The PDK used here is IHP SG13G2 with a modified .lib file: the timing, capacitance and power values were changed, while the .lef, .gds and wire RC files are unchanged. All results below are for the modified .lib, and differ from what the original PDK gives.

$ cat src/rtl/rv8_pkg.sv
// Shared opcode constants, field widths and hazard FSM state encoding for the
// 8-bit RISC-V pipeline control blocks.
package rv8_pkg;

  localparam int INSTR_W = 32;
  localparam int OPC_W   = 7;
  localparam int REG_W   = 5;

  localparam logic [OPC_W-1:0] OPC_LOAD   = 7'b0000011;
  localparam logic [OPC_W-1:0] OPC_OPIMM  = 7'b0010011;
  localparam logic [OPC_W-1:0] OPC_STORE  = 7'b0100011;
  localparam logic [OPC_W-1:0] OPC_OP     = 7'b0110011;
  localparam logic [OPC_W-1:0] OPC_BRANCH = 7'b1100011;

  typedef enum logic [1:0] {
    HZ_INIT     = 2'd0,
    HZ_RUN      = 2'd1,
    HZ_FLUSH    = 2'd2,
    HZ_MEM_WAIT = 2'd3
  } hz_state_t;

endpackage

$ cat src/rtl/pipeline_hazard_ctrl_hazard_detect.sv
// Combinational load-use detector: decodes the ID instruction's source usage
// and compares it against the EX-stage shadow. Reusable by the forwarding unit.
module hazard_detect
  import rv8_pkg::*;
(
  input  logic [INSTR_W-1:0] id_instr,
  input  logic               id_valid,
  input  logic               ex_valid,
  input  logic               ex_is_load,
  input  logic [REG_W-1:0]   ex_rd,
  output logic               load_use,
  output logic               uses_rs2,
  output logic               is_load
);

  logic [OPC_W-1:0] opcode;
  logic [REG_W-1:0] rs1;
  logic [REG_W-1:0] rs2;
  logic             uses_rs1;
  logic             unused_fields;

  assign opcode = id_instr[6:0];
  assign rs1    = id_instr[19:15];
  assign rs2    = id_instr[24:20];

  // funct7/funct3 and rd do not affect source-register usage
  assign unused_fields = &{1'b0, id_instr[31:25], id_instr[14:7]};

  always_comb begin
    uses_rs1 = 1'b0;
    uses_rs2 = 1'b0;
    is_load  = 1'b0;
    case (opcode)
      OPC_LOAD:   begin uses_rs1 = 1'b1; is_load = 1'b1; end
      OPC_OPIMM:  uses_rs1 = 1'b1;
      OPC_STORE,
      OPC_OP,
      OPC_BRANCH: begin uses_rs1 = 1'b1; uses_rs2 = 1'b1; end
      default:    ;
    endcase
  end

  assign load_use = id_valid & ex_valid & ex_is_load & (ex_rd != '0) &
                    ((uses_rs1 & (ex_rd == rs1)) | (uses_rs2 & (ex_rd == rs2)));

endmodule

$ cat src/rtl/pipeline_hazard_ctrl.sv
// Stall/flush sequencer for the 5-stage pipeline: load-use bubbles, taken-branch
// flushes and data-memory wait stalls. Optional counters: HAZARD_PERF_CNT_EN.
module pipeline_hazard_ctrl
  import rv8_pkg::*;
#(
  parameter int FLUSH_DEPTH = 2,
  parameter int CNT_W       = 16
) (
  input  logic               clk,
  input  logic               rst_n,
  input  logic [INSTR_W-1:0] id_instr,
  input  logic               id_valid,
  input  logic               ex_branch_taken,
  input  logic               mem_req,
  input  logic               mem_ready,
  output logic               pc_write,
  output logic               ifid_write,
  output logic               ifid_flush,
  output logic               idex_write,
  output logic               idex_flush,
  output logic               exmem_write,
  output logic               memwb_write,
  output logic [1:0]         ctrl_state
`ifdef HAZARD_PERF_CNT_EN
  ,
  output logic [CNT_W-1:0]   stall_cycles,
  output logic [CNT_W-1:0]   flush_cycles
`endif
);

  localparam logic [1:0] FCNT_LOAD = 2'(FLUSH_DEPTH - 1);

  if (FLUSH_DEPTH < 1 || FLUSH_DEPTH > 3 || CNT_W < 1) begin : g_param_check
    $error("pipeline_hazard_ctrl: FLUSH_DEPTH must be 1..3 and CNT_W >= 1");
  end

  hz_state_t        state_reg, state_next;
  logic [1:0]       fcnt_reg, fcnt_next;
  logic             ex_valid_reg;
  logic             ex_is_load_reg;
  logic [REG_W-1:0] ex_rd_reg;

  logic             load_use;
  logic             id_is_load;
  logic             unused_id_uses_rs2;
  logic             mem_stall;
  logic             run_eval;
  logic             flush_eval;
  logic             stall_evt;

  hazard_detect u_hazard_detect (
    .id_instr   (id_instr),
    .id_valid   (id_valid),
    .ex_valid   (ex_valid_reg),
    .ex_is_load (ex_is_load_reg),
    .ex_rd      (ex_rd_reg),
    .load_use   (load_use),
    .uses_rs2   (unused_id_uses_rs2),
    .is_load    (id_is_load)
  );

  assign mem_stall  = mem_req & ~mem_ready;
  assign ctrl_state = state_reg;

  always_ff @(posedge clk or negedge rst_n) begin
    if (!rst_n) begin
      state_reg <= HZ_INIT;
      fcnt_reg  <= 2'd0;
    end else begin
      state_reg <= state_next;
      fcnt_reg  <= fcnt_next;
    end
  end

  always_comb begin
    state_next  = state_reg;
    fcnt_next   = fcnt_reg;
    pc_write    = 1'b0;
    ifid_write  = 1'b0;
    ifid_flush  = 1'b0;
    idex_write  = 1'b0;
    idex_flush  = 1'b0;
    exmem_write = 1'b0;
    memwb_write = 1'b0;
    run_eval    = 1'b0;
    flush_eval  = 1'b0;
    stall_evt   = 1'b0;

    // Pick which rule set applies this cycle; a wait-exit cycle skips the stall check
    case (state_reg)
      HZ_INIT: begin
        ifid_flush = 1'b1;
        idex_flush = 1'b1;
        state_next = HZ_RUN;
      end
      HZ_RUN: begin
        if (mem_stall) state_next = HZ_MEM_WAIT;
        else           run_eval   = 1'b1;
      end
      HZ_FLUSH: begin
        if (mem_stall) state_next = HZ_MEM_WAIT;
        else           flush_eval = 1'b1;
      end
      HZ_MEM_WAIT: begin
        if (mem_ready) begin
          if (fcnt_reg != 2'd0) flush_eval = 1'b1;
          else                  run_eval   = 1'b1;
        end
      end
      default: state_next = HZ_INIT;
    endcase

    if (flush_eval) begin
      {pc_write, ifid_write, ifid_flush, idex_write, idex_flush} = 5'b11111;
      {exmem_write, memwb_write} = 2'b11;
      fcnt_next  = fcnt_reg - 2'd1;
      state_next = (fcnt_reg == 2'd1) ? HZ_RUN : HZ_FLUSH;
    end else if (run_eval) begin
      state_next = HZ_RUN;
      if (ex_branch_taken) begin
        {pc_write, ifid_write, ifid_flush, idex_write, idex_flush} = 5'b11111;
        {exmem_write, memwb_write} = 2'b11;
        fcnt_next  = FCNT_LOAD;
        state_next = (FLUSH_DEPTH > 1) ? HZ_FLUSH : HZ_RUN;
      end else if (load_use) begin
        idex_write  = 1'b1;
        idex_flush  = 1'b1;
        exmem_write = 1'b1;
        memwb_write = 1'b1;
        stall_evt   = 1'b1;
      end else begin
        {pc_write, ifid_write, idex_write, exmem_write, memwb_write} = 5'b11111;
      end
    end
  end

  // The bubble inserted on a load-use clears ex_valid, so the stall lasts one cycle
  always_ff @(posedge clk or negedge rst_n) begin
    if (!rst_n) begin
      ex_valid_reg   <= 1'b0;
      ex_is_load_reg <= 1'b0;
      ex_rd_reg      <= '0;
    end else if (idex_write) begin
      if (idex_flush || load_use || !id_valid) begin
        ex_valid_reg <= 1'b0;
      end else begin
        ex_valid_reg   <= 1'b1;
        ex_is_load_reg <= id_is_load;
        ex_rd_reg      <= id_instr[11:7];
      end
    end
  end

`ifdef HAZARD_PERF_CNT_EN
  logic [CNT_W-1:0] stall_cnt_reg;
  logic [CNT_W-1:0] flush_cnt_reg;

  always_ff @(posedge clk or negedge rst_n) begin
    if (!rst_n) begin
      stall_cnt_reg <= '0;
      flush_cnt_reg <= '0;
    end else begin
      if ((stall_evt || state_reg == HZ_MEM_WAIT) && stall_cnt_reg != '1)
        stall_cnt_reg <= stall_cnt_reg + 1'b1;
      if (ifid_flush && state_reg != HZ_INIT && flush_cnt_reg != '1)
        flush_cnt_reg <= flush_cnt_reg + 1'b1;
    end
  end

  assign stall_cycles = stall_cnt_reg;
  assign flush_cycles = flush_cnt_reg;
`else
  logic unused_stall_evt;
  assign unused_stall_evt = stall_evt;
`endif

endmodule
$ cat config.mk
export PLATFORM = ihp-sg13g2
export DESIGN_NAME = pipeline_hazard_ctrl
export DESIGN_NICKNAME = d
export VERILOG_FILES = /design/src/rtl/rv8_pkg.sv /design/src/rtl/pipeline_hazard_ctrl_hazard_detect.sv /design/src/rtl/pipeline_hazard_ctrl.sv
export SDC_FILE = /design/constraint.sdc
export NUM_CORES = 1
export LEC_CHECK = 0
export BUFFER_PORTS_ARGS = -buffer_cell sg13g2_buf_2
export CAP_MARGIN = 10
export CELL_PAD_IN_SITES_DETAIL_PLACEMENT = 0
export CELL_PAD_IN_SITES_GLOBAL_PLACEMENT = 2
export CORE_MARGIN = 20
export CORE_UTILIZATION = 27
export CTS_BUF_LIST = sg13g2_buf_4 sg13g2_buf_8 sg13g2_buf_16
export CTS_CLUSTER_DIAMETER = 60
export DETAILED_ROUTE_END_ITERATION = 6
export GPL_ROUTABILITY_DRIVEN = 0
export LIB_FILES = /design/modified/sg13g2_stdcell_typ_1p20V_25C.lib
export PLACE_DENSITY = 0.88
export SYNTH_ARGS = -nofsm -noshare
export SYNTH_HDL_FRONTEND = slang
export SYNTH_SLANG_ARGS = --single-unit
$ cat constraint.sdc
create_clock -name clk -period 1.3 [get_ports clk]
set_input_delay 0.26 -clock clk [delete_from_list [all_inputs] [get_ports clk]]
set_output_delay 0.26 -clock clk [all_outputs]
set_load 0.01 [all_outputs]
$ cat ihp-sg13g2_excerpts/config.mk
# Some lines of ihp-sg13g2/config.mk
# A value set with ?= is a default, which the design's own settings replace.
export DONT_USE_CELLS += \
sg13g2_lgcp_1 \
sg13g2_sighold \
sg13g2_slgcp_1 \
sg13g2_dfrbp_2
export CORE_MARGIN ?= 17.5
export PLACE_DENSITY ?= 0.65
export MIN_ROUTING_LAYER    ?= Metal2
export MAX_ROUTING_LAYER    ?= Metal5
$ cat ihp-sg13g2_excerpts/tech.lef
# Some lines of ihp-sg13g2/lef/sg13g2_tech.lef
LAYER Metal2
  TYPE ROUTING ;
  DIRECTION VERTICAL ;
  PITCH 0.48 ;
  WIDTH 0.20 ;
END Metal2
LAYER Metal3
  TYPE ROUTING ;
  DIRECTION HORIZONTAL ;
  PITCH 0.42 ;
  WIDTH 0.20 ;
END Metal3
LAYER Metal4
  TYPE ROUTING ;
  DIRECTION VERTICAL ;
  PITCH 0.48 ;
  WIDTH 0.20 ;
END Metal4
LAYER Metal5
  TYPE ROUTING ;
  DIRECTION HORIZONTAL ;
  PITCH 0.42 ;
  WIDTH 0.20 ;
END Metal5
# Some lines of ihp-sg13g2/lef/sg13g2_stdcell.lef
SITE CoreSite
  CLASS CORE ;
  SIZE 0.48 BY 3.78 ;
END CoreSite
$ cat ihp-sg13g2_excerpts/setRC.tcl
# Some lines of ihp-sg13g2/setRC.tcl
# kohm/um and pF/um, for estimates until the routed wires are extracted.
set_layer_rc -layer Metal2 -resistance 2.53519E-03 -capacitance 1.69121E-04
set_layer_rc -layer Metal3 -resistance 1.54329E-03 -capacitance 1.82832E-04
set_layer_rc -layer Metal4 -resistance 6.31424E-04 -capacitance 1.66454E-04
set_layer_rc -layer Metal5 -resistance 6.84051E-04 -capacitance 8.57431E-05
set_wire_rc -signal -resistance 2.07259E-03 -capacitance 1.73072E-04
set_wire_rc -clock -resistance 2.48603E-03 -capacitance 1.44812E-04
$ cat ihp-sg13g2_excerpts/modified/cells.lib
/* Modified .lib (not the original IHP SG13G2 values) */
/* An excerpt, not the whole library; the values are the modified ones that the flow read. Cells:
   for some kinds of gate, the type with the most total area after synthesis of run 1. It also
   covers part of the worst setup path after synthesis of run 1. Some of that path's arcs have their
   delay table, with only the index points near the path's slews and loads. Of an arc's conditions,
   only those that set its delay on the path are kept. Further tables are examples, with their first
   few index points only. Other cells, attributes and tables are omitted. */
/* /design/modified/sg13g2_stdcell_typ_1p20V_25C.lib (modified) */
library (sg13g2_stdcell_typ_1p20V_25C) {
  delay_model : table_lookup;
  capacitive_load_unit (1,pf);
  leakage_power_unit : "1pW";
  time_unit : "1ns";
  voltage_unit : "1V";
  nom_voltage : 1.2;
  power_lut_template (POWER_7x7ds1) {
    variable_1 : input_transition_time;
    variable_2 : total_output_net_capacitance;
  }
  lu_table_template (TIMING_DELAY_7x7ds1) {
    variable_1 : input_net_transition;
    variable_2 : total_output_net_capacitance;
  }
  power_lut_template (passive_POWER_7x1ds1) {
    variable_1 : input_transition_time;
  }
  cell (sg13g2_a21o_1) {
    area : 12.7008;
    pin (X) {
      direction : "output";
      function : "((A1*A2)+B1)";
      max_capacitance : 0.3;
      timing () {
        related_pin : "A2";
        timing_sense : positive_unate;
        timing_type : combinational;
        when : "!B1";
        cell_fall (TIMING_DELAY_7x7ds1) {
          index_1 ("0.0186, 0.0966");
          index_2 ("0.001, 0.0234, 0.039");
          values ( \
            "0.0864756, 0.141928, 0.173043", \
            "0.113351, 0.16937, 0.200432" \
          );
        }
      }
    }
    pin (A1) {
      direction : "input";
      capacitance : 0.00293499;
      rise_capacitance : 0.00292678;
      fall_capacitance : 0.00294321;
    }
    pin (A2) {
      direction : "input";
      capacitance : 0.00303193;
      rise_capacitance : 0.0030795;
      fall_capacitance : 0.00298434;
    }
    pin (B1) {
      direction : "input";
      capacitance : 0.00284216;
      rise_capacitance : 0.00291164;
      fall_capacitance : 0.00277269;
    }
  }
  cell (sg13g2_a21oi_1) {
    area : 9.072;
    cell_leakage_power : 95.0159;
    pin (Y) {
      direction : "output";
      function : "!((A1*A2)+B1)";
      max_capacitance : 0.3;
    }
    pin (A1) {
      direction : "input";
      capacitance : 0.00325503;
      rise_capacitance : 0.00322479;
      fall_capacitance : 0.00328527;
    }
    pin (A2) {
      direction : "input";
      capacitance : 0.00329345;
      rise_capacitance : 0.00334349;
      fall_capacitance : 0.00324341;
    }
    pin (B1) {
      direction : "input";
      capacitance : 0.00310855;
      rise_capacitance : 0.0031847;
      fall_capacitance : 0.00303241;
    }
  }
  cell (sg13g2_and2_1) {
    area : 9.072;
    cell_leakage_power : 158.251;
    pin (X) {
      direction : "output";
      function : "(A*B)";
      max_capacitance : 0.3;
      timing () {
        related_pin : "A";
        timing_sense : positive_unate;
        timing_type : combinational;
        cell_rise (TIMING_DELAY_7x7ds1) {
          index_1 ("0.0186, 0.0966");
          index_2 ("0.001, 0.0234");
          values ( \
            "0.0855238, 0.174256", \
            "0.127048, 0.217036" \
          );
        }
      }
    }
    pin (A) {
      direction : "input";
      capacitance : 0.00289852;
      rise_capacitance : 0.00290058;
      fall_capacitance : 0.00289644;
    }
    pin (B) {
      direction : "input";
      capacitance : 0.00289118;
      rise_capacitance : 0.00295203;
      fall_capacitance : 0.00283032;
    }
  }
  cell (sg13g2_buf_1) {
    area : 7.2576;
    pin (X) {
      direction : "output";
      function : "A";
      max_capacitance : 0.3;
      timing () {
        related_pin : "A";
        timing_sense : positive_unate;
        timing_type : combinational;
        cell_fall (TIMING_DELAY_7x7ds1) {
          index_1 ("0.0186, 0.0966, 0.174");
          index_2 ("0.001, 0.0234");
          values ( \
            "0.0400507, 0.0819972", \
            "0.0649658, 0.108023", \
            "0.08012, 0.124233" \
          );
        }
      }
    }
    pin (A) {
      direction : "input";
      capacitance : 0.00194652;
      rise_capacitance : 0.00197175;
      fall_capacitance : 0.00192128;
    }
  }
  cell (sg13g2_buf_8) {
    area : 23.5872;
    cell_leakage_power : 1059.82;
    pin (X) {
      direction : "output";
      function : "A";
      max_capacitance : 2.4;
    }
    pin (A) {
      direction : "input";
      capacitance : 0.00736657;
      rise_capacitance : 0.00748961;
      fall_capacitance : 0.00724354;
    }
  }
  cell (sg13g2_dfrbpq_1) {
    area : 48.9888;
    cell_leakage_power : 484.99;
    pin (Q) {
      direction : "output";
      function : "IQ";
      max_capacitance : 0.3;
      timing () {
        related_pin : "CLK";
        timing_sense : non_unate;
        timing_type : rising_edge;
        cell_fall (TIMING_DELAY_7x7ds1) {
          index_1 ("0.0186, 0.0966");
          index_2 ("0.001, 0.0234, 0.039");
          values ( \
            "0.205199, 0.278127, 0.324162", \
            "0.255219, 0.328314, 0.374532" \
          );
        }
      }
    }
    pin (CLK) {
      direction : "input";
      capacitance : 0.00210496;
      rise_capacitance : 0.00225671;
      fall_capacitance : 0.00192791;
      internal_power () {
        rise_power (passive_POWER_7x1ds1) {
          index_1 ("0.0186, 0.0966");
          values ( \
            "0.0113782, 0.0109803" \
          );
        }
      }
    }
    pin (D) {
      direction : "input";
      capacitance : 0.00107891;
      rise_capacitance : 0.00107124;
      fall_capacitance : 0.00108659;
    }
    pin (RESET_B) {
      direction : "input";
      capacitance : 0.00386586;
      rise_capacitance : 0.00387341;
      fall_capacitance : 0.00385957;
    }
    ff (IQ,IQN) {
      clear : "RESET_B'";
      clocked_on : "CLK";
      next_state : "D";
    }
  }
  cell (sg13g2_inv_1) {
    area : 5.4432;
    cell_leakage_power : 53.5527;
    pin (Y) {
      direction : "output";
      function : "!(A)";
      max_capacitance : 0.3;
      timing () {
        related_pin : "A";
        timing_sense : negative_unate;
        timing_type : combinational;
        cell_rise (TIMING_DELAY_7x7ds1) {
          index_1 ("0.0186, 0.0966");
          index_2 ("0.001, 0.0234");
          values ( \
            "0.0252946, 0.104423", \
            "0.0489951, 0.156676" \
          );
        }
      }
    }
    pin (A) {
      direction : "input";
      capacitance : 0.00232263;
      rise_capacitance : 0.00236455;
      fall_capacitance : 0.00228073;
    }
  }
  cell (sg13g2_mux2_1) {
    area : 18.144;
    cell_leakage_power : 386.752;
    pin (X) {
      direction : "output";
      function : "(!S*A0)+(S*A1)";
      max_capacitance : 0.3;
      timing () {
        related_pin : "A0";
        timing_sense : positive_unate;
        timing_type : combinational;
        cell_rise (TIMING_DELAY_7x7ds1) {
          index_1 ("0.0186, 0.0966");
          index_2 ("0.001, 0.0234, 0.039");
          values ( \
            "0.0692086, 0.131073, 0.169959", \
            "0.100319, 0.162475, 0.201445" \
          );
        }
      }
      internal_power () {
        related_pin : "S";
        rise_power (POWER_7x7ds1) {
          index_1 ("0.0186, 0.0966, 0.174");
          index_2 ("0.001, 0.0234, 0.039");
          values ( \
            "0.00626297, 0.00652559, 0.00654456", \
            "0.00619995, 0.00644924, 0.00648954", \
            "0.00617842, 0.00637886, 0.00642137" \
          );
        }
      }
    }
    pin (A0) {
      direction : "input";
      capacitance : 0.00211322;
      rise_capacitance : 0.00214549;
      fall_capacitance : 0.00208094;
    }
    pin (A1) {
      direction : "input";
      capacitance : 0.0021923;
      rise_capacitance : 0.00222444;
      fall_capacitance : 0.00216016;
    }
    pin (S) {
      direction : "input";
      capacitance : 0.00383824;
      rise_capacitance : 0.00387341;
      fall_capacitance : 0.00380306;
    }
  }
  cell (sg13g2_nand2_1) {
    area : 7.2576;
    cell_leakage_power : 126.743;
    pin (Y) {
      direction : "output";
      function : "!(A*B)";
      max_capacitance : 0.3;
      timing () {
        related_pin : "A";
        timing_sense : negative_unate;
        timing_type : combinational;
        cell_rise (TIMING_DELAY_7x7ds1) {
          index_1 ("0.0186, 0.0966");
          index_2 ("0.001, 0.0234, 0.039");
          values ( \
            "0.0297606, 0.113787, 0.170426", \
            "0.0572543, 0.169662, 0.228321" \
          );
        }
      }
    }
    pin (A) {
      direction : "input";
      capacitance : 0.00308795;
      rise_capacitance : 0.00313257;
      fall_capacitance : 0.00304332;
    }
    pin (B) {
      direction : "input";
      capacitance : 0.00318659;
      rise_capacitance : 0.00331275;
      fall_capacitance : 0.00306041;
    }
  }
  cell (sg13g2_nor4_2) {
    area : 21.7728;
    cell_leakage_power : 285.335;
    pin (Y) {
      direction : "output";
      function : "!(A+B+C+D)";
      max_capacitance : 0.6;
      timing () {
        related_pin : "A";
        timing_sense : negative_unate;
        timing_type : combinational;
        cell_rise (TIMING_DELAY_7x7ds1) {
          index_1 ("0.0186, 0.0966, 0.174");
          index_2 ("0.001, 0.0468");
          values ( \
            "0.146789, 0.50967", \
            "0.180391, 0.543998", \
            "0.202374, 0.569783" \
          );
        }
      }
    }
    pin (A) {
      direction : "input";
      capacitance : 0.00524058;
      rise_capacitance : 0.00518004;
      fall_capacitance : 0.00530111;
    }
    pin (B) {
      direction : "input";
      capacitance : 0.00520262;
      rise_capacitance : 0.00518683;
      fall_capacitance : 0.00521839;
    }
    pin (C) {
      direction : "input";
      capacitance : 0.00516157;
      rise_capacitance : 0.00518714;
      fall_capacitance : 0.00513601;
    }
    pin (D) {
      direction : "input";
      capacitance : 0.00503591;
      rise_capacitance : 0.005204;
      fall_capacitance : 0.00486783;
    }
  }
  cell (sg13g2_o21ai_1) {
    area : 9.072;
    cell_leakage_power : 139.304;
    pin (Y) {
      direction : "output";
      function : "!((A1+A2)*B1)";
      max_capacitance : 0.3;
      timing () {
        related_pin : "A1";
        timing_sense : negative_unate;
        timing_type : combinational;
        cell_rise (TIMING_DELAY_7x7ds1) {
          index_1 ("0.0186, 0.0966, 0.174");
          index_2 ("0.001, 0.0234, 0.039");
          values ( \
            "0.0581521, 0.194555, 0.287956", \
            "0.082953, 0.222748, 0.316395", \
            "0.0990791, 0.246876, 0.340865" \
          );
        }
      }
    }
    pin (A1) {
      direction : "input";
      capacitance : 0.00323669;
      rise_capacitance : 0.00332561;
      fall_capacitance : 0.00314776;
    }
    pin (A2) {
      direction : "input";
      capacitance : 0.00320698;
      rise_capacitance : 0.00338644;
      fall_capacitance : 0.00302751;
    }
    pin (B1) {
      direction : "input";
      capacitance : 0.00308124;
      rise_capacitance : 0.00316764;
      fall_capacitance : 0.00299485;
    }
  }
  cell (sg13g2_or2_1) {
    area : 9.072;
    cell_leakage_power : 183.832;
    pin (X) {
      direction : "output";
      function : "(A+B)";
      max_capacitance : 0.3;
    }
    pin (A) {
      direction : "input";
      capacitance : 0.00227125;
      rise_capacitance : 0.00226256;
      fall_capacitance : 0.00227993;
    }
    pin (B) {
      direction : "input";
      capacitance : 0.00211335;
      rise_capacitance : 0.00216104;
      fall_capacitance : 0.00206565;
    }
  }
  cell (sg13g2_or2_2) {
    area : 10.8864;
    pin (X) {
      direction : "output";
      function : "(A+B)";
      max_capacitance : 0.6;
      timing () {
        related_pin : "A";
        timing_sense : positive_unate;
        timing_type : combinational;
        cell_fall (TIMING_DELAY_7x7ds1) {
          index_1 ("0.0186, 0.0966");
          index_2 ("0.001, 0.0468");
          values ( \
            "0.135037, 0.2229", \
            "0.169372, 0.25782" \
          );
        }
      }
    }
    pin (A) {
      direction : "input";
      capacitance : 0.0022596;
      rise_capacitance : 0.00224882;
      fall_capacitance : 0.00227039;
    }
    pin (B) {
      direction : "input";
      capacitance : 0.00210094;
      rise_capacitance : 0.00214915;
      fall_capacitance : 0.00205272;
    }
  }
  cell (sg13g2_xor2_1) {
    area : 14.5152;
    cell_leakage_power : 173.728;
    pin (X) {
      direction : "output";
      function : "(A^B)";
      max_capacitance : 0.3;
      timing () {
        related_pin : "A";
        timing_sense : positive_unate;
        timing_type : combinational;
        when : "!B";
        cell_fall (TIMING_DELAY_7x7ds1) {
          index_1 ("0.0186, 0.0966");
          index_2 ("0.001, 0.0234, 0.039");
          values ( \
            "0.0780146, 0.132779, 0.164298", \
            "0.103758, 0.159425, 0.1911" \
          );
        }
      }
      internal_power () {
        related_pin : "B";
        rise_power (POWER_7x7ds1) {
          index_1 ("0.0186, 0.0966, 0.174");
          index_2 ("0.001, 0.0234");
          values ( \
            "0.00712469, 0.00670488", \
            "0.00642598, 0.00637032", \
            "0.00626992, 0.00629116" \
          );
        }
      }
    }
    pin (A) {
      direction : "input";
      capacitance : 0.00448131;
      rise_capacitance : 0.00453465;
      fall_capacitance : 0.00442797;
    }
    pin (B) {
      direction : "input";
      capacitance : 0.00400578;
      rise_capacitance : 0.00406908;
      fall_capacitance : 0.00394247;
    }
  }
}
Results with the modified .lib:
# Word level (Yosys, flattened, before mapping)
# Index checks and enable logic that the tools add are counted.
classes:
  n_reduce_logical: 15
  add_sub_neg: 1
  mux: 34
  eq_ne: 12
  bitwise_logic: 10
op_table:
  columns: ["op", "count"]
  rows:
  - ["$mux W1", 23]
  - ["$mux W2", 8]
  - ["$eq A7 B6 Y1 const B", 2]
  - ["$eq A5 B5 Y1", 2]
  - ["$and A1 B1 Y1", 7]
  - ["$eq A7 B2 Y1 const B", 1]
  - ["$eq A7 B5 Y1 const B", 1]
  - ["$eq A7 B7 Y1 const B", 1]
  - ["$reduce_and A2 Y1", 3]
  - ["$reduce_bool A2 Y1", 3]
  - ["$reduce_bool A5 Y1", 1]
  - ["$reduce_or A5 Y1", 1]
  - ["$eq A2 B1 Y1 const B", 2]
  - ["$eq A2 B2 Y1 const B", 2]
  - ["$ne A4 B1 Y1 const B", 1]
  - ["$pmux W1 S2", 2]
  - ["$pmux W2 S2", 1]
  - ["$reduce_bool A4 Y1", 1]
  - ["$reduce_or A3 Y1", 1]
  - ["$logic_not A2 Y1", 1]
  - ["$logic_or A1 B1 Y1", 2]
  - ["$not A1 Y1", 2]
  - ["$reduce_or A2 Y1", 1]
  - ["$sub A2 B1 Y2 const B", 1]
  - ["other kinds (2)", 2]
word_totals:
  register_bits: 11
  input_bits: 38
  elab_cells: 77
  output_inout_bits: 9

# Longest topological paths before layout
# Gate-level depths: netlist of run 1.
logic_depth:
  ltp_word: 14
  ltp_mapped: 7
  ltp_nobuf: 5

# Modules after synthesis
# Synthesis of run 1 repeated with hierarchy kept, for this count alone.
unflattened:
  cells_unflattened: 89
  hier_area_um2: 1369.8
modules_own_cells:
  columns: ["mod", "cells_per_inst", "area_per_inst_um2", "seq_area_each_um2", "instances"]
  rows:
  - ["pipeline_hazard_ctrl", 62, 1039.6, 538.9, 1]
  - ["hazard_detect", 27, 330.2, 0.0, 1]

# Worst setup path after synthesis of run 1
# OpenSTA, ideal clock, no wires.
synth_timing:
  path_kind: "register -> output"
  startpoint: "reg ex_rd_reg[1]"
  endpoint: "out pc_write"
  arrival_ns: 0.963
  setup_slack_ns: 0.077
  n_path_buf: 1
  t_required_ns: 1.040
  stages_incl_launch_ff: 7
  path_cell_list: "dfrbpq_1 -> xor2_1 -> nor4_2 -> a22oi_1 -> or2_2 -> a21o_1 -> buf_1"
synth_via:
  elab_chain_len: 8
  word_cells_on_any_way: 12
  cone_classes: "2 x eq/ne; 4 x mux; 5 x bitwise; 1 x reduce/logical"
synth_rtl:
  columns: ["item", "line", "source"]
  rows:
  - ["from (decl)", "pipeline_hazard_ctrl.sv:41", "logic [REG_W-1:0] ex_rd_reg;"]
  - ["from (signal assigned)", "pipeline_hazard_ctrl.sv:149", "ex_rd_reg <= id_instr[11:7];"]
  - ["$eq A5 B5 Y1", "pipeline_hazard_ctrl_hazard_detect.sv:44", "((uses_rs1 & (ex_rd == rs1)) | (uses_rs2 & (ex_rd == rs2)));"]
  - ["$and A1 B1 Y1", "pipeline_hazard_ctrl_hazard_detect.sv:44", null]
  - ["$or A1 B1 Y1", "pipeline_hazard_ctrl_hazard_detect.sv:44", null]
  - ["$and A1 B1 Y1 (*)", "pipeline_hazard_ctrl_hazard_detect.sv:43", "assign load_use = id_valid & ex_valid & ex_is_load & (ex_rd != '0) &"]
  - ["$mux W1 (*) (4 in series)", null, null]
  - ["to (decl)", "pipeline_hazard_ctrl.sv:16", "output logic pc_write,"]
# Every way passes the cells marked *; elsewhere a longest branch is shown, timed or not.

# Worst setup path in the final report of run 1
layout_timing:
  startpoint: "reg ex_rd_reg[3]"
  endpoint: "out idex_flush"
layout_via:
  elab_chain_len: 8
  word_cells_on_any_way: 12
  cone_classes: "2 x eq/ne; 4 x mux; 5 x bitwise; 1 x reduce/logical"
layout_rtl:
  columns: ["item", "line", "source"]
  rows:
  - ["$eq A5 B5 Y1", "pipeline_hazard_ctrl_hazard_detect.sv:44", null]
  - ["$and A1 B1 Y1", "pipeline_hazard_ctrl_hazard_detect.sv:44", null]
  - ["$or A1 B1 Y1", "pipeline_hazard_ctrl_hazard_detect.sv:44", null]
  - ["$and A1 B1 Y1 (*)", "pipeline_hazard_ctrl_hazard_detect.sv:43", null]
  - ["$mux W1 (*)", "pipeline_hazard_ctrl.sv:125", "end else if (load_use) begin"]
  - ["$mux W1 (*)", "pipeline_hazard_ctrl.sv:120", "if (ex_branch_taken) begin"]
  - ["$mux W1 (*)", "pipeline_hazard_ctrl.sv:118", "end else if (run_eval) begin"]
  - ["$mux W1 (*)", "pipeline_hazard_ctrl.sv:113", "if (flush_eval) begin"]
  - ["to (decl)", "pipeline_hazard_ctrl.sv:20", "output logic idex_flush,"]
# Marks and branches as above.

# The excerpt's cells in the synthesized netlist of run 1
synth_cell_usage:
  columns: ["cell_type", "count", "total_area_um2"]
  rows:
  - ["dfrbpq_1", 11, 538.9]
  - ["xor2_1", 10, 145.2]
  - ["mux2_1", 6, 108.9]
  - ["nor4_2", 4, 87.1]
  - ["o21ai_1", 8, 72.6]
  - ["inv_1", 10, 54.4]
  - ["buf_8", 2, 47.2]
  - ["a21oi_1", 5, 45.4]
  - ["nand2_1", 4, 29.0]
  - ["or2_1", 3, 27.2]
  - ["a21o_1", 2, 25.4]
  - ["buf_1", 3, 21.8]
  - ["and2_1", 2, 18.1]
  - ["or2_2", 1, 10.9]
  - ["types not in the excerpt (11)", 21, 215.8]
  - ["total", 92, 1447.8]

# Worst setup path after synthesis of run 1, arc by arc
# OpenSTA, ideal clock, no wires.
synth_path_start:
  path_kind: "register -> output"
  launch_clk_at_ns: 0.0000
synth_path_arcs:
  columns: ["cell_type", "pins", "edge_in_out", "input_slew_ns", "load_cap_pF", "cell_delay_ns", "out_arrival_ns"]
  rows:
  - ["dfrbpq_1", "CLK->Q", "rise->fall", 0.0000, 0.0163, 0.2431, 0.2431]
  - ["xor2_1", "A->X", "fall->fall", 0.0777, 0.0053, 0.1082, 0.3513]
  - ["nor4_2", "A->Y", "fall->rise", 0.0529, 0.0034, 0.1808, 0.5321]
  - ["a22oi_1", "B1->Y", "rise->fall", 0.1243, 0.0054, 0.0795, 0.6116]
  - ["or2_2", "A->X", "fall->fall", 0.0590, 0.0062, 0.1629, 0.7745]
  - ["a21o_1", "A2->X", "fall->fall", 0.0450, 0.0119, 0.1227, 0.8972]
  - ["buf_1", "A->X", "fall->fall", 0.0462, 0.0100, 0.0659, 0.9631]
synth_capture:
  arrival_ns: 0.9631
  t_required_ns: 1.0400
  setup_slack_ns: 0.0769

Results with the modified .lib:
==> impl.org, run 1 <==
** Setup path
- Worst reg2reg endpoint :: ex_is_load_reg$_DFFE_PN0P_
- STA classifies the critical path startpoint as a flop.
- In this run the critical register-to-register path is launched from ex_rd_reg[3]$_DFFE_PN0P_.
- STA puts the critical path data required time at 1.04 ns.
- Critical path data arrival time :: 1.08 ns
- The worst register-to-register path has a setup slack of 0.10 ns.
- Crit-path max FO :: 4
- The number of cells on the worst reg-to-reg path is 8.
- Critical path endpoint category :: output port
- Classification of the worst setup path :: flop to output port

** Route
- Metal3 WL post-DR :: 1.17 mm
- Metal4 Routed Length :: 16 µm
- In the routed design, unresolved DRC markers number 0.
- Vias :: 734
- Wirelength, routed :: 3.05 mm
- The detail route stage leaves a number of antenna-violating nets equal to 0.
- The first TritonRoute pass finished after 4 iterations.
- For this block, wires on Metal2 add up to 1.86 mm.
- Number of vias per cell :: 5.10
- Dividing the detail-routed wire length by the instance count gives 21.2 µm.
- For this block, the initial DRC count from the detailed router was 39.

** Timing
- Post-route clock skew :: 0.000452 ns
- Setup violations remaining at the end of the flow were counted as 3.
- Unrepaired setup endpoints after global routing :: true
- Maximum clock frequency :: 746 MHz
- The worst path uses 103% of the clock period.
- Final Hold Vio Count :: 0
- Worst-case setup margin in the final layout :: -0.0411 ns
- Final-report max-slew violation count :: 0
- Minimum clock period :: 1.34 ns
- Measured against its own limit, the worst slew margin works out to 93.5%.
- The max-fanout violation count was 0.
- Slew of the pin with the lowest slew margin :: 0.163 ns

** Clock network
- TritonCTS built the clock tree.
- In this run the deepest clock path goes through 2 buffers.
- After clock tree synthesis, the flow added hold-fix buffers numbering 0.
- TritonCTS Sinks :: 11
- CTS built an H-tree with a depth of 1.
- Clock tree synthesis inserted a total of 3 buffers.
- In this run the clock root is driven by a sg13g2_buf_4.
- Clk slew on worst S/H paths :: 0.03 ns
- Clock latency on the worst-skew pair :: 0.12 ns

** Logic synthesis
- Number of distinct library cells after synthesis :: 25
- Counting flops and latches in the post-synthesis netlist gives 11.
- Sequential cells were found to cover 37.2% of the synthesized design area.
- Synth Net Count :: 130
- The mapped netlist covers 0.00145 mm².
- Summed over its instances, the top area cell type makes up 37.2% of the synthesized netlist area.
- In this run the mean area of a mapped cell was 15.7 µm².
- By area the synthesized netlist is led by sg13g2_dfrbpq_1, sg13g2_xor2_1, sg13g2_mux2_1.
- Most area-hungry cell type in the Yosys netlist :: sg13g2_dfrbpq_1
- Total number of yosys warnings :: 1
- In the synthesized netlist the dominant register cell turns out to be sg13g2_dfrbpq_1.
- Counting every instance in the synthesized netlist gives 92.

** Floorplanning
- In this run the standard cell core region covers 0.00496 mm².
- The die covers 0.0128 mm².
- For this floorplan the total number of well-tap instances is 0.
- From left edge to right edge, the die measures 113 µm.
- Chip height :: 113 µm
- I/O pin total :: 47
- Initial core utilization :: 29.2%
- Number of standard-cell rows in the floorplan :: 18

** Min path
- Origin of the worst min-delay path :: id_instr[10]
- End point of the worst hold path :: ex_rd_reg[3]$_DFFE_PN0P_
- Kind of path behind the tightest hold check :: primary input to flop
- Number of cells on the worst hold path :: 2

** GRT
- Global routing used 3.19% of the available tracks across all layers.
- Number of antenna violations at the first check in global routing :: 0
- Summed over all layers, the global routing overflow is 0.
- Maximum number of pins on one net before global-route repair :: 8
- The first global-routing pass estimated 4.60 mm of wire.
- The via count of the first global-routing pass is 747.

** Outcome
- The final reports fail on setup timing.
- The run finished, with violations left.

** Placement
- The count of buffers added on input and output ports is 36.
- Worst setup slack before clock tree synthesis :: 0.00701 ns
- Placed cell count :: 131
- Half-perimeter wire length of the detailed placement result :: 2.62 mm

** Final layout
- In the layout the commonest cells are sg13g2_buf_2, sg13g2_buf_1, sg13g2_inv_1.
- Of the cells placed in the final design, the portion with a size suffix greater than 1 is 40.3%.
- In the final design database the tool counted 183 nets.
- The repair_antennas step left the layout with diodes totalling 0.
- From synthesis to final layout, the design area changed by 31.2%.
- The library cell used most frequently in the layout, excluding fill and tap cells, is sg13g2_buf_2.
- The finished layout holds 144 standard cells, fillers aside.
- Largest register FFs :: 5
- Filler cell count in the final layout :: 329

** Run
- Across the run, the number of max-cap violations was 0.

** Power
- The worst-case IR drop observed on VDD is 4.80 mV.
- Dividing total power by cell area gives a power density of 754 mW/mm².
- Leak Pwr :: 188 nW
==> cells by family after synthesis <==
logic type      after synthesis  synth area share (%)
compound gates               18                  12.4
xor+xnor                     10                  10.0
buf+inv                      16                  9.52
flops                        11                  37.2
mux                           6                  7.52
simple gates                 31                  23.3
==> Yosys cell counts, types with 3 or more instances <==
cell and n:
sg13g2_inv_1 10, sg13g2_nand2_1 4, sg13g2_nor2_1 6, sg13g2_mux2_1 6, sg13g2_o21ai_1 8, sg13g2_nand3_1 3
sg13g2_nor4_2 4, sg13g2_buf_1 3, sg13g2_a21oi_1 5, sg13g2_xor2_1 10, sg13g2_or2_1 3, sg13g2_dfrbpq_1 11
==> worst max path at each step <==
stage	start	endpoint	slack, ns	cells after the start
floorplan	ex_rd_reg[1]$_DFFE_PN0P_	pc_write	0.08	6
global placement	id_instr[21]	ifid_write	0.008	7
detailed placement	id_instr[21]	ifid_write	0.007	7
CTS	ex_rd_reg[3]$_DFFE_PN0P_	idex_flush	-0.06	7
global route	ex_rd_reg[3]$_DFFE_PN0P_	idex_flush	-0.12	7
finish	ex_rd_reg[3]$_DFFE_PN0P_	idex_flush	-0.04	7
==> worst max-delay path: stages (launching register included) <==
cell and delay, ns:
sg13g2_dfrbpq_2 0.26, sg13g2_xor2_1 0.10, sg13g2_nor4_2 0.19, sg13g2_a22oi_1 0.09, sg13g2_or2_2 0.16, sg13g2_buf_2 0.06, sg13g2_a21oi_2 0.05, sg13g2_buf_2 0.06
==> metrics by stage <==
| step | hold WS, ns | area (µm²) | util [%] | TNS [ns] | power [mW] |
|---|---|---|---|---|---|
| floorplan | 0.341 | 1450 | - | 0 | 1.13 |
| finish | 0.317 | 1900 | 38.3 | -0.119 | 1.43 |
| global route | 0.313 | 1900 | 38.3 | -0.330 | 1.52 |
| global placement | 0.361 | 1760 | 35.4 | 0 | 1.27 |
| CTS | 0.314 | 1890 | 38.1 | -0.166 | 1.44 |
| detailed placement | 0.368 | 1760 | 35.4 | 0 | 1.28 |
==> layout make-up <==
cell class	count	area, µm²	share of cell area, %
Timing Repair Buffer	54	461	24.3
Inverter	10	54.4	2.87
Sequential cell	11	548	28.8
Clock buffer	3	43.5	2.29
Clock inverter	1	5.44	0.287
Multi-Input combinational cell	65	787	41.5
==> metal layers <==
layer	share of wire (%)	GRT usage, %	up-vias
Metal4	0.52	0	0
Metal5	0	0	-
Metal3	38	4.35	6
Metal2	61	9.02	305
Metal1	-	-	423
==> report_power, final <==
part | internal (mW) | total (mW) | switching (mW)
sequential | 0.689 | 0.790 | 0.101
clock | 0.0516 | 0.104 | 0.0518
combinational | 0.250 | 0.538 | 0.288
total | 0.991 | 1.43 | 0.441
==> repair_timing <==
| item | in CTS | in global routing |
|---|---|---|
| pin swaps | 6 | 2 |
| resized for setup | 6 | 3 |
| setup buffers | 9 | 0 |
| endpoints found under the setup margin | 4 | 4 |
(Power assumes the default switching activity.)
==> inputs of run 2 (changes only) <==
- BUFFER_PORTS_ARGS: -buffer_cell sg13g2_buf_2 -> unset
- CORE_UTILIZATION: 27 -> 36
- DONT_BUFFER_PORTS: unset -> 1
- SETUP_SLACK_MARGIN: unset -> 0.4
Results with the modified .lib:
==> run 2 against run 1 <==
The run still ends with setup timing unresolved. Combinational power rose by 15%. Flip-flop and latch count is the same. Sequential power about the same. Maximum frequency down 0.69%. Global-route usage grew 0.78 points. Critical endpoint is now pc_write. Highest routed layer unchanged.
==> impl.org, run 2 (synthesis gave the netlist of run 1 again) <==
** Setup path
- Crit-path max FO :: 3 (was 4)
- Reg2reg setup slack :: 0.10 ns (about the same)
- The kind of end point of the critical path is an output port (unchanged).
- The destination of the worst register-to-register timing path is ex_is_load_reg$_DFFE_PN0P_ (unchanged).
- The critical setup path kind is flop to output port (unchanged).
- Crit path largest cell delay :: 0.24 ns (was 0.26 ns)
- The required time of the critical path came to 1.04 ns (about the same).
- The worst reg-to-reg path cell count came to 7 (was 8).
- The launching point of the worst reg2reg path was ex_rd_reg[1]$_DFFE_PN0P_ (was ex_rd_reg[3]$_DFFE_PN0P_).
- Critical path, cell by cell: xor2_1, nor4_2, a22oi_1, or2_2, a21o_2 (was xor2_1, nor4_2, a22oi_1, or2_2, buf_2, a21oi_2, buf_2).
- Startpoint class of the critical path :: flop (unchanged)
- Cell with the largest stage delay on the worst path :: sg13g2_dfrbpq_2 (unchanged)
- Critical path data arrival time :: 1.09 ns (was 1.08 ns)

** Final layout
- Commonest cells after routing, fill and taps aside :: sg13g2_buf_1, sg13g2_xor2_1, sg13g2_inv_1 (was sg13g2_buf_2, sg13g2_buf_1, sg13g2_inv_1)
- The antenna diode count was 0 (unchanged).
- Final net count :: 155 (was 183)
- Largest register FFs :: 5 (unchanged)
- The post-synthesis to final-layout area growth is 20.1% (was 31.2%).
- The most frequent standard cell in the layout excluding fill and tap cells is sg13g2_buf_1 (was sg13g2_buf_2).
- Non-filler instance count after layout :: 116 (was 144)
- Final core utilization :: 45.7% (was 38.3%)
- Fraction of final layout cells with drive strength greater than 1 :: 30.2% (was 40.3%)

** Route
- The amount of wire on Metal4 after detailed routing was 45 µm (was 16 µm).
- The via total after detailed routing came to 659 (was 734).
- The average wire per cell in the routed design came to 25.8 µm (was 21.2 µm).
- Metal3 WL post-DR :: 1.32 mm (was 1.17 mm)
- Sum of routed wire segments on Metal2 :: 1.62 mm (was 1.86 mm)
- First-pass iteration count of the detailed router :: 4 (unchanged)
- Count of routing violations after the opening detailed-route iteration :: 37 (was 39)
- The routed via count divided by cell count is 5.68 (was 5.10).
- The residual DRC count was 0 (unchanged).
- Wirelength, routed :: 2.99 mm (was 3.05 mm)
- The number of nets with antenna violations after routing came to 0 (unchanged).
- Highest metal used :: Metal4 (unchanged)

** Timing
- Relative slew margins :: 93.4% (was 93.5%)
- The sum of negative setup slack is -0.144 ns (was -0.119 ns).
- Final-report max-slew violation count :: 0 (unchanged)
- The number of endpoints with negative hold slack in the final report came to 0 (unchanged).
- The worst slack on hold paths is 0.266 ns (was 0.317 ns).
- The worst setup skew after layout is 0.000706 ns (was 0.000452 ns).
- Maximum clock frequency :: 740 MHz (was 746 MHz)
- Slew of the pin with the lowest slew margin :: 0.166 ns (was 0.163 ns)
- The worst setup margin came to -0.0505 ns (was -0.0411 ns).
- Unrepaired setup endpoints after global routing :: true (unchanged)
- The shortest clock period the worst path allows after layout came to 1.35 ns (was 1.34 ns).
- The share of the clock period used by the worst path after layout came to 104% (was 103%).
- The max-fanout violation count was 0 (unchanged).
- Final setup viols :: 3 (unchanged)

** Placement
- Port Buffers :: 0 (was 36)
- Half-perimeter wire length of the detailed placement result :: 2.34 mm (was 2.62 mm)
- The cell total after placement was 92 (was 131).

** Clock network
- The clock root buffer master is sg13g2_buf_4 (unchanged).
- Cts hold-fix bufs :: 0 (unchanged)
- The H-tree level count was 1 (unchanged).
- Clock buffer count from CTS :: 3 (unchanged)
- The clock latency reported for the late side of the worst-skew pair came to 0.12 ns (about the same).
- Clock tree from TritonCTS :: done (unchanged)
- The clock input transition at the sequential cells of the worst setup and hold paths is 0.03 ns (about the same).
- The deepest clock path buffer count was 2 (unchanged).
- TritonCTS Sinks :: 11 (unchanged)

** Min path
- Kind of path behind the tightest hold check :: primary input to asynchronous set/reset pin (was primary input to flop)

** Floorplanning
- The tap cell instance count is 0 (unchanged).
- The chip height was 103 µm (was 113 µm).
- I/O pin total :: 47 (unchanged)
- Number of standard-cell rows in the floorplan :: 16 (was 18)
- The die span in x came to 103 µm (was 113 µm).
- Area of the die :: 0.0107 mm² (was 0.0128 mm²)
- The initial standard-cell utilization of the core was 38.1% (was 29.2%).
- The area of the core came to 0.00380 mm² (was 0.00496 mm²).

** Power
- The total power after layout is 1.52 mW (was 1.43 mW).
- Largest voltage drop on the vdd net :: 4.49 mV (was 4.80 mV)
- The leakage power of the design is 132 nW (was 188 nW).
- The power density of the placed cells is 872 mW/mm² (was 754 mW/mm²).

** Outcome
- Failing checks: setup timing (unchanged).
- Status :: finished, violations left (unchanged)

** GRT
- The via count of the first global-routing pass came to 700 (was 747).
- The overall track demand over capacity in global routing came to 3.96% (was 3.19%).
- The initial antenna violation count is 0 (unchanged).
- Wire length of the first global-routing pass :: 4.69 mm (was 4.60 mm)
- Overflow left after global routing :: 0 (unchanged)
- The maximum number of pins on one net before global-route repair came to 12 (was 8).

** Run
- Total of max-cap violations :: 0 (unchanged)
==> run 2: changes by cell type in the layout (fill, tap and decap cells not counted) <==
| cell | delta |
|---|---|
| sg13g2_nor3_1 | +1 |
| sg13g2_a21o_1 | -1 |
| sg13g2_inv_1 | -2 |
| sg13g2_inv_4 | +1 |
| sg13g2_dfrbpq_1 | -3 |
| sg13g2_buf_4 | +1 |
| sg13g2_inv_2 | +1 |
| sg13g2_buf_2 | -33 |
| sg13g2_dfrbpq_2 | +3 |
| sg13g2_buf_8 | +3 |
| sg13g2_a21o_2 | +1 |
| sg13g2_buf_16 | +1 |
| sg13g2_nor3_2 | -1 |
==> run 2: through the flow <==
step / instance area (µm²) / setup WS (ns)
finish: 1740 / -0.0505
global placement: 1420 / 0.0419
floorplan: 1460 / 0.0969
global route: 1740 / -0.135
detailed placement: 1420 / 0.0302
CTS: 1650 / -0.0675
==> run 2: cell type report <==
type / count / area (µm²)
Fill cell: 237 / 2060
Sequential cell: 11 / 553
Clock inverter: 1 / 5.44
Inverter: 10 / 61.7
Clock buffer: 3 / 43.5
Timing Repair Buffer: 26 / 292
Multi-Input combinational cell: 65 / 782
==> run 2: worst max-delay path: cells and delay by family (launching register included) <==
kind | cells | cell delay [ns]
AO/OA/AOI/OAI | 2 | 0.24
flip-flops | 1 | 0.24
XOR/XNOR | 1 | 0.10
AND/OR/NAND/NOR | 2 | 0.38
==> run 2: worst max path at each step <==
stage | start | end | slack, ns
finish | ex_rd_reg[1]$_DFFE_PN0P_ | pc_write | -0.05
global route | ex_rd_reg[1]$_DFFE_PN0P_ | pc_write | -0.14
CTS | ex_rd_reg[3]$_DFFE_PN0P_ | pc_write | -0.07
detailed placement | ex_rd_reg[2]$_DFFE_PN0P_ | pc_write | 0.03
global placement | ex_rd_reg[0]$_DFFE_PN0P_ | pc_write | 0.04
floorplan | id_instr[0] | pc_write | 0.1
==> run 2: routing by layer <==
layer / track usage (%) / vias up
Metal2: 10.4 / 289
Metal1: - / 364
Metal3: 6.05 / 6
Metal5: 0 / -
Metal4: 0 / 0
==> run 2: what timing repair did <==
| item | CTS | global route |
|---|---|---|
| resized for setup | 16 | 5 |
| setup endpoints to repair | 18 | 18 |
| pin swaps | 12 | 6 |
| endpoints found under the hold margin | 0 | 0 |
| setup buffers | 13 | 7 |
==> run 2: power breakdown <==
group / total, mW / switching [mW] / internal [mW]
clock: 0.106 / 0.0540 / 0.0516
combinational: 0.617 / 0.306 / 0.310
sequential: 0.793 / 0.0956 / 0.698
total: 1.52 / 0.456 / 1.06
==> inputs of run 3 (changes only) <==
- ABC_AREA: unset -> 1
- CORE_UTILIZATION: 36 -> 34
- PLACE_DENSITY: 0.88 -> 0.87
Results with the modified .lib:
==> run 3 against run 2 <==
The run still ends with setup timing unresolved. Global-route usage up 0.46 points. Worst hold slack worse by 0.016 ns. Synthesized cell count up 21%. Critical endpoint is now idex_flush. Highest routed layer unchanged.
==> impl.org, run 3 <==
** Timing
- Maximum clock frequency :: 715 MHz (was 740 MHz)
- Slew of the pin with the lowest slew margin :: 0.155 ns (was 0.166 ns)
- Unrepaired setup endpoints after global routing: true (unchanged).
- Final-report max-slew violation count :: 0 (unchanged)
- The number of setup violations in the final report is 9 (was 3).
- Worst-case setup margin in the final layout :: -0.0993 ns (was -0.0505 ns)
- Post-Route Setup TNS :: -0.627 ns (was -0.144 ns)
- Final Hold Vio Count :: 0 (unchanged)
- Post-route clock skew :: 0.000888 ns (was 0.000706 ns)
- The share of the clock period used by the worst path after layout came to 108% (was 104%).
- Minimum clock period :: 1.40 ns (was 1.35 ns)
- Relative slew margins :: 93.8% (was 93.4%)
- The max-fanout violation count came to 0 (unchanged).

** Logic synthesis
- Share of the synthesized area in compound gates (AO/OA/AOI/OAI) :: 21.4% (was 12.4%)
- Xor and xnor fraction of the mapped netlist area :: 9.96% (was 10.0%)
- The portion of netlist area occupied by mux cells was 0% (was 7.52%).
- The biggest area consumer among synthesized cells was sg13g2_dfrbpq_1 (unchanged).
- The combinational family with the most area after synthesis is simple AND/OR/NAND/NOR gates (unchanged).
- The post-synthesis instance area came to 0.00146 mm² (was 0.00145 mm²).
- Number of register bits inferred by synthesis :: 11 (unchanged)
- Leading post-synthesis cells by cell area: sg13g2_dfrbpq_1, sg13g2_a21oi_1, sg13g2_xnor2_1 (was sg13g2_dfrbpq_1, sg13g2_xor2_1, sg13g2_mux2_1).
- Number of distinct library cells after synthesis :: 21 (was 25)
- The simple-gate area share of the yosys netlist came to 21.8% (was 23.3%).
- Mean post-synth cell area :: 13.1 µm² (was 15.7 µm²)
- The number of warnings printed during yosys synthesis was 1 (unchanged).
- Synth Net Count :: 149 (was 130)
- The post-synthesis instance total was 111 (was 92).
- Share of synthesized area occupied by flip-flops and latches :: 37.0% (was 37.2%)
- The portion of synthesized cell area occupied by the leading cell type was 37.0% (was 37.2%).
- Commonest cells in the netlist :: sg13g2_a21oi_1, sg13g2_inv_1, sg13g2_dfrbpq_1 (was sg13g2_dfrbpq_1, sg13g2_inv_1, sg13g2_xor2_1)
- Leading register cell type out of synthesis :: sg13g2_dfrbpq_1 (unchanged)
- Most numerous cell in the Yosys netlist :: sg13g2_a21oi_1 (was sg13g2_dfrbpq_1)

** Setup path
- Critical path endpoint category :: output port (unchanged)
- Cells on worst reg2reg path :: 12 (was 7)
- The type of origin of the critical path was a flop (unchanged).
- Classification of the worst setup path :: flop to output port (unchanged)
- The slack of the worst reg-to-reg path is -0.07 ns (was 0.10 ns).
- Crit-path max FO :: 2 (was 3)
- Cell with the largest stage delay on the worst path :: sg13g2_dfrbpq_2 (unchanged)
- The destination of the worst register-to-register timing path is ex_rd_reg[2]$_DFFE_PN0P_ (was ex_is_load_reg$_DFFE_PN0P_).
- Startpoint of the worst register-to-register path :: ctrl_state[0]$_DFFE_PN0P_ (was ex_rd_reg[1]$_DFFE_PN0P_)
- The arrival time of the worst setup path came to 1.14 ns (was 1.09 ns).
- Critical path, cell by cell: nand3_1, nor2_2, nand2_1, nor2b_2, a21oi_1, o21ai_1, buf_2 (was xor2_1, nor4_2, a22oi_1, or2_2, a21o_2).
- The delay contributed by the slowest stage of the critical path came to 0.25 ns (was 0.24 ns).
- The required time of the critical path is 1.04 ns (about the same).

** Clock network
- The H-tree level count came to 1 (unchanged).
- Clock tree from TritonCTS :: done (unchanged)
- Clock buffer count from CTS :: 3 (unchanged)
- The deepest clock path buffer count came to 2 (unchanged).
- Clock latency on the worst-skew pair :: 0.12 ns (about the same)
- Clock Tree Root :: sg13g2_buf_4 (unchanged)
- The clock input transition at the sequential cells of the worst setup and hold paths came to 0.03 ns (about the same).
- The clock sink count was 11 (unchanged).
- The quantity of hold-fixing buffers added after cts was 0 (unchanged).

** Power
- The net load switching power is 0.811 mW (was 0.456 mW).
- The portion of total power attributed to sequential cells is 40.3% (was 52.3%).
- Part of the power in the clock network :: 5.5% (was 7.0%)
- Leak Pwr :: 128 nW (was 132 nW)
- The internal power contribution was 1.22 mW (was 1.06 mW).
- Largest voltage drop on the vdd net :: 5.35 mV (was 4.49 mV)
- The combinational share of power was 54.2% (was 40.7%).
- The switching share of total power came to 39.8% (was 30.1%).
- Total power :: 2.04 mW (was 1.52 mW)
- Cell area power density :: 1010 mW/mm² (was 872 mW/mm²)

** Outcome
- Status :: finished, violations left (unchanged)
- Failing checks :: setup timing (unchanged)

** Route
- The residual DRC count is 0 (unchanged).
- The final routed wirelength across all metal layers came to 3.70 mm (was 2.99 mm).
- Number of vias per cell :: 5.65 (was 5.68)
- The starting DRC count in detailed routing is 35 (was 37).
- Detailed-route wire length per cell :: 24.0 µm (was 25.8 µm)
- The via total after detailed routing came to 870 (was 659).
- First-pass iteration count of the detailed router :: 4 (unchanged)
- Count of antenna-violating nets left after detailed routing :: 0 (unchanged)

** Final layout
- Most common cell after layout, fill and taps aside :: sg13g2_buf_1 (unchanged)
- Antenna cell count :: 0 (unchanged)
- The number of filler instances in the final layout is 242 (was 237).
- The ratio of cells with drive above 1 in the final layout came to 40.3% (was 30.2%).
- Area delta synth->final :: 37.9% (was 20.1%)
- Total area of multi-input combinational cells :: 844 µm² (was 782 µm²)
- Commonest cells after routing, fill and taps aside :: sg13g2_buf_1, sg13g2_inv_1 (was sg13g2_buf_1, sg13g2_xor2_1, sg13g2_inv_1)
- Final net count :: 193 (was 155)
- Non-filler instance count after layout :: 154 (was 116)
- Largest register FFs :: 5 (unchanged)
- Area of all sequential standard cells :: 553 µm² (unchanged)
- Final core utilization :: 50.9% (was 45.7%)

** GRT
- Maximum number of pins on one net before global-route repair :: 12 (unchanged)
- Number of antenna violations at the first check in global routing :: 0 (unchanged)
- Gr usage total :: 4.43% (was 3.96%)
- Overflow left after global routing :: 0 (unchanged)
- The wire length of the first global-routing pass was 5.16 mm (was 4.69 mm).
- Via count of the first global-routing pass :: 800 (was 700)

** Floorplanning
- Number of standard-cell rows in the floorplan :: 16 (unchanged)
- The floorplan die area is 0.0111 mm² (was 0.0107 mm²).
- Die boundary width :: 105 µm (was 103 µm)
- The chip height was 105 µm (was 103 µm).
- Area of the core region :: 0.00395 mm² (was 0.00380 mm²)
- The tap cell instance count is 0 (unchanged).
- Initial core utilization :: 36.9% (was 38.1%)
- I/O pin total :: 47 (unchanged)

** Placement
- Half-perimeter wire length of the detailed placement result :: 2.59 mm (was 2.34 mm)
- The number of buffers inserted by port buffering came to 0 (unchanged).
- The cell total after placement is 115 (was 92).

** Min path
- Origin of the worst min-delay path :: id_instr[10]
- End point of the worst hold path :: ex_rd_reg[3]$_DFFE_PN0P_
- The worst min-delay path category is primary input to flop (was primary input to asynchronous set/reset pin).
- Number of cells on the worst hold path :: 2

** Run
- The count of maximum capacitance violations was 0 (unchanged).
## run 3: worst max-delay path by stage
stage,from,end,cells after the start,slack [ns]
final,ex_valid_reg$_DFFE_PN0P_,idex_flush,7,-0.1
after global routing,ex_rd_reg[3]$_DFFE_PN0P_,idex_flush,8,-0.19
after CTS,ex_rd_reg[3]$_DFFE_PN0P_,idex_flush,8,-0.07
after detailed placement,ctrl_state[0]$_DFFE_PN0P_,ex_is_load_reg$_DFFE_PN0P_,7,-0.06
after global placement,ctrl_state[0]$_DFFE_PN0P_,ex_is_load_reg$_DFFE_PN0P_,7,-0.05
after floorplan,ctrl_state[0]$_DFFE_PN0P_,ex_rd_reg[1]$_DFFE_PN0P_,7,0.04
## run 3: power groups by stage
stage | Combinational [mW] | Clock (mW) | Sequential (mW)
3_5_place_dp | 0.678 | 0 | 0.823
2_1_floorplan | 0.516 | 0 | 0.808
6_report | 1.10 | 0.112 | 0.820
3_3_place_gp | 0.667 | 0 | 0.818
4_1_cts | 0.881 | 0.111 | 0.811
5_1_grt | 1.22 | 0.127 | 0.832
## run 3: worst max-delay path: cells and delay by family (launching register included)
kind | cells | cell delay, ns
AO/OA/AOI/OAI | 2 | 0.19
buffers and inverters | 1 | 0.10
AND/OR/NAND/NOR | 4 | 0.48
flip-flops | 1 | 0.25
## run 3: final cells by class
class / count / area share, %
clock buffers: 3 / 2.17
clock inverters: 1 / 0.271
inverters: 21 / 7.23
multi-input cells: 76 / 42.0
flip-flops and latches: 11 / 27.6
repair buffers: 42 / 20.8
## run 3: layer usage
layer   global-route usage, %  up-vias  routed length [µm]
Metal2                   11.9      405                2120
Metal3                   6.54       13                1530
Metal5                      0        -                   0
Metal1                      -      452                   -
Metal4                      0        0                  45
## run 3: what timing repair did
action,in CTS,in global routing
endpoints found under the setup margin,18,18
hold endpoints to repair,0,0
setup buffers,20,15
gates resized for setup,21,23
pin swaps,12,18
## run 3: kinds of logic (layout without fill, tap and decap cells)
group | count (synthesis) | in the layout
AOI/OAI and AO/OA | 33 | 33
xor gates and xnor gates | 10 | 10
buffers and inverters | 24 | 67
DFF | 11 | 11
and+or+nand+nor | 33 | 33
## run 3: per-stage QoR
stage / setup slack, ns / cell area [µm²] / hold WS [ns]
after global routing: -0.192 / 2010 / 0.257
after global placement: -0.0466 / 1500 / 0.330
after floorplan: 0.0398 / 1470 / 0.319
after CTS: -0.0669 / 1780 / 0.251
after detailed placement: -0.0583 / 1500 / 0.336
final: -0.0993 / 2010 / 0.250
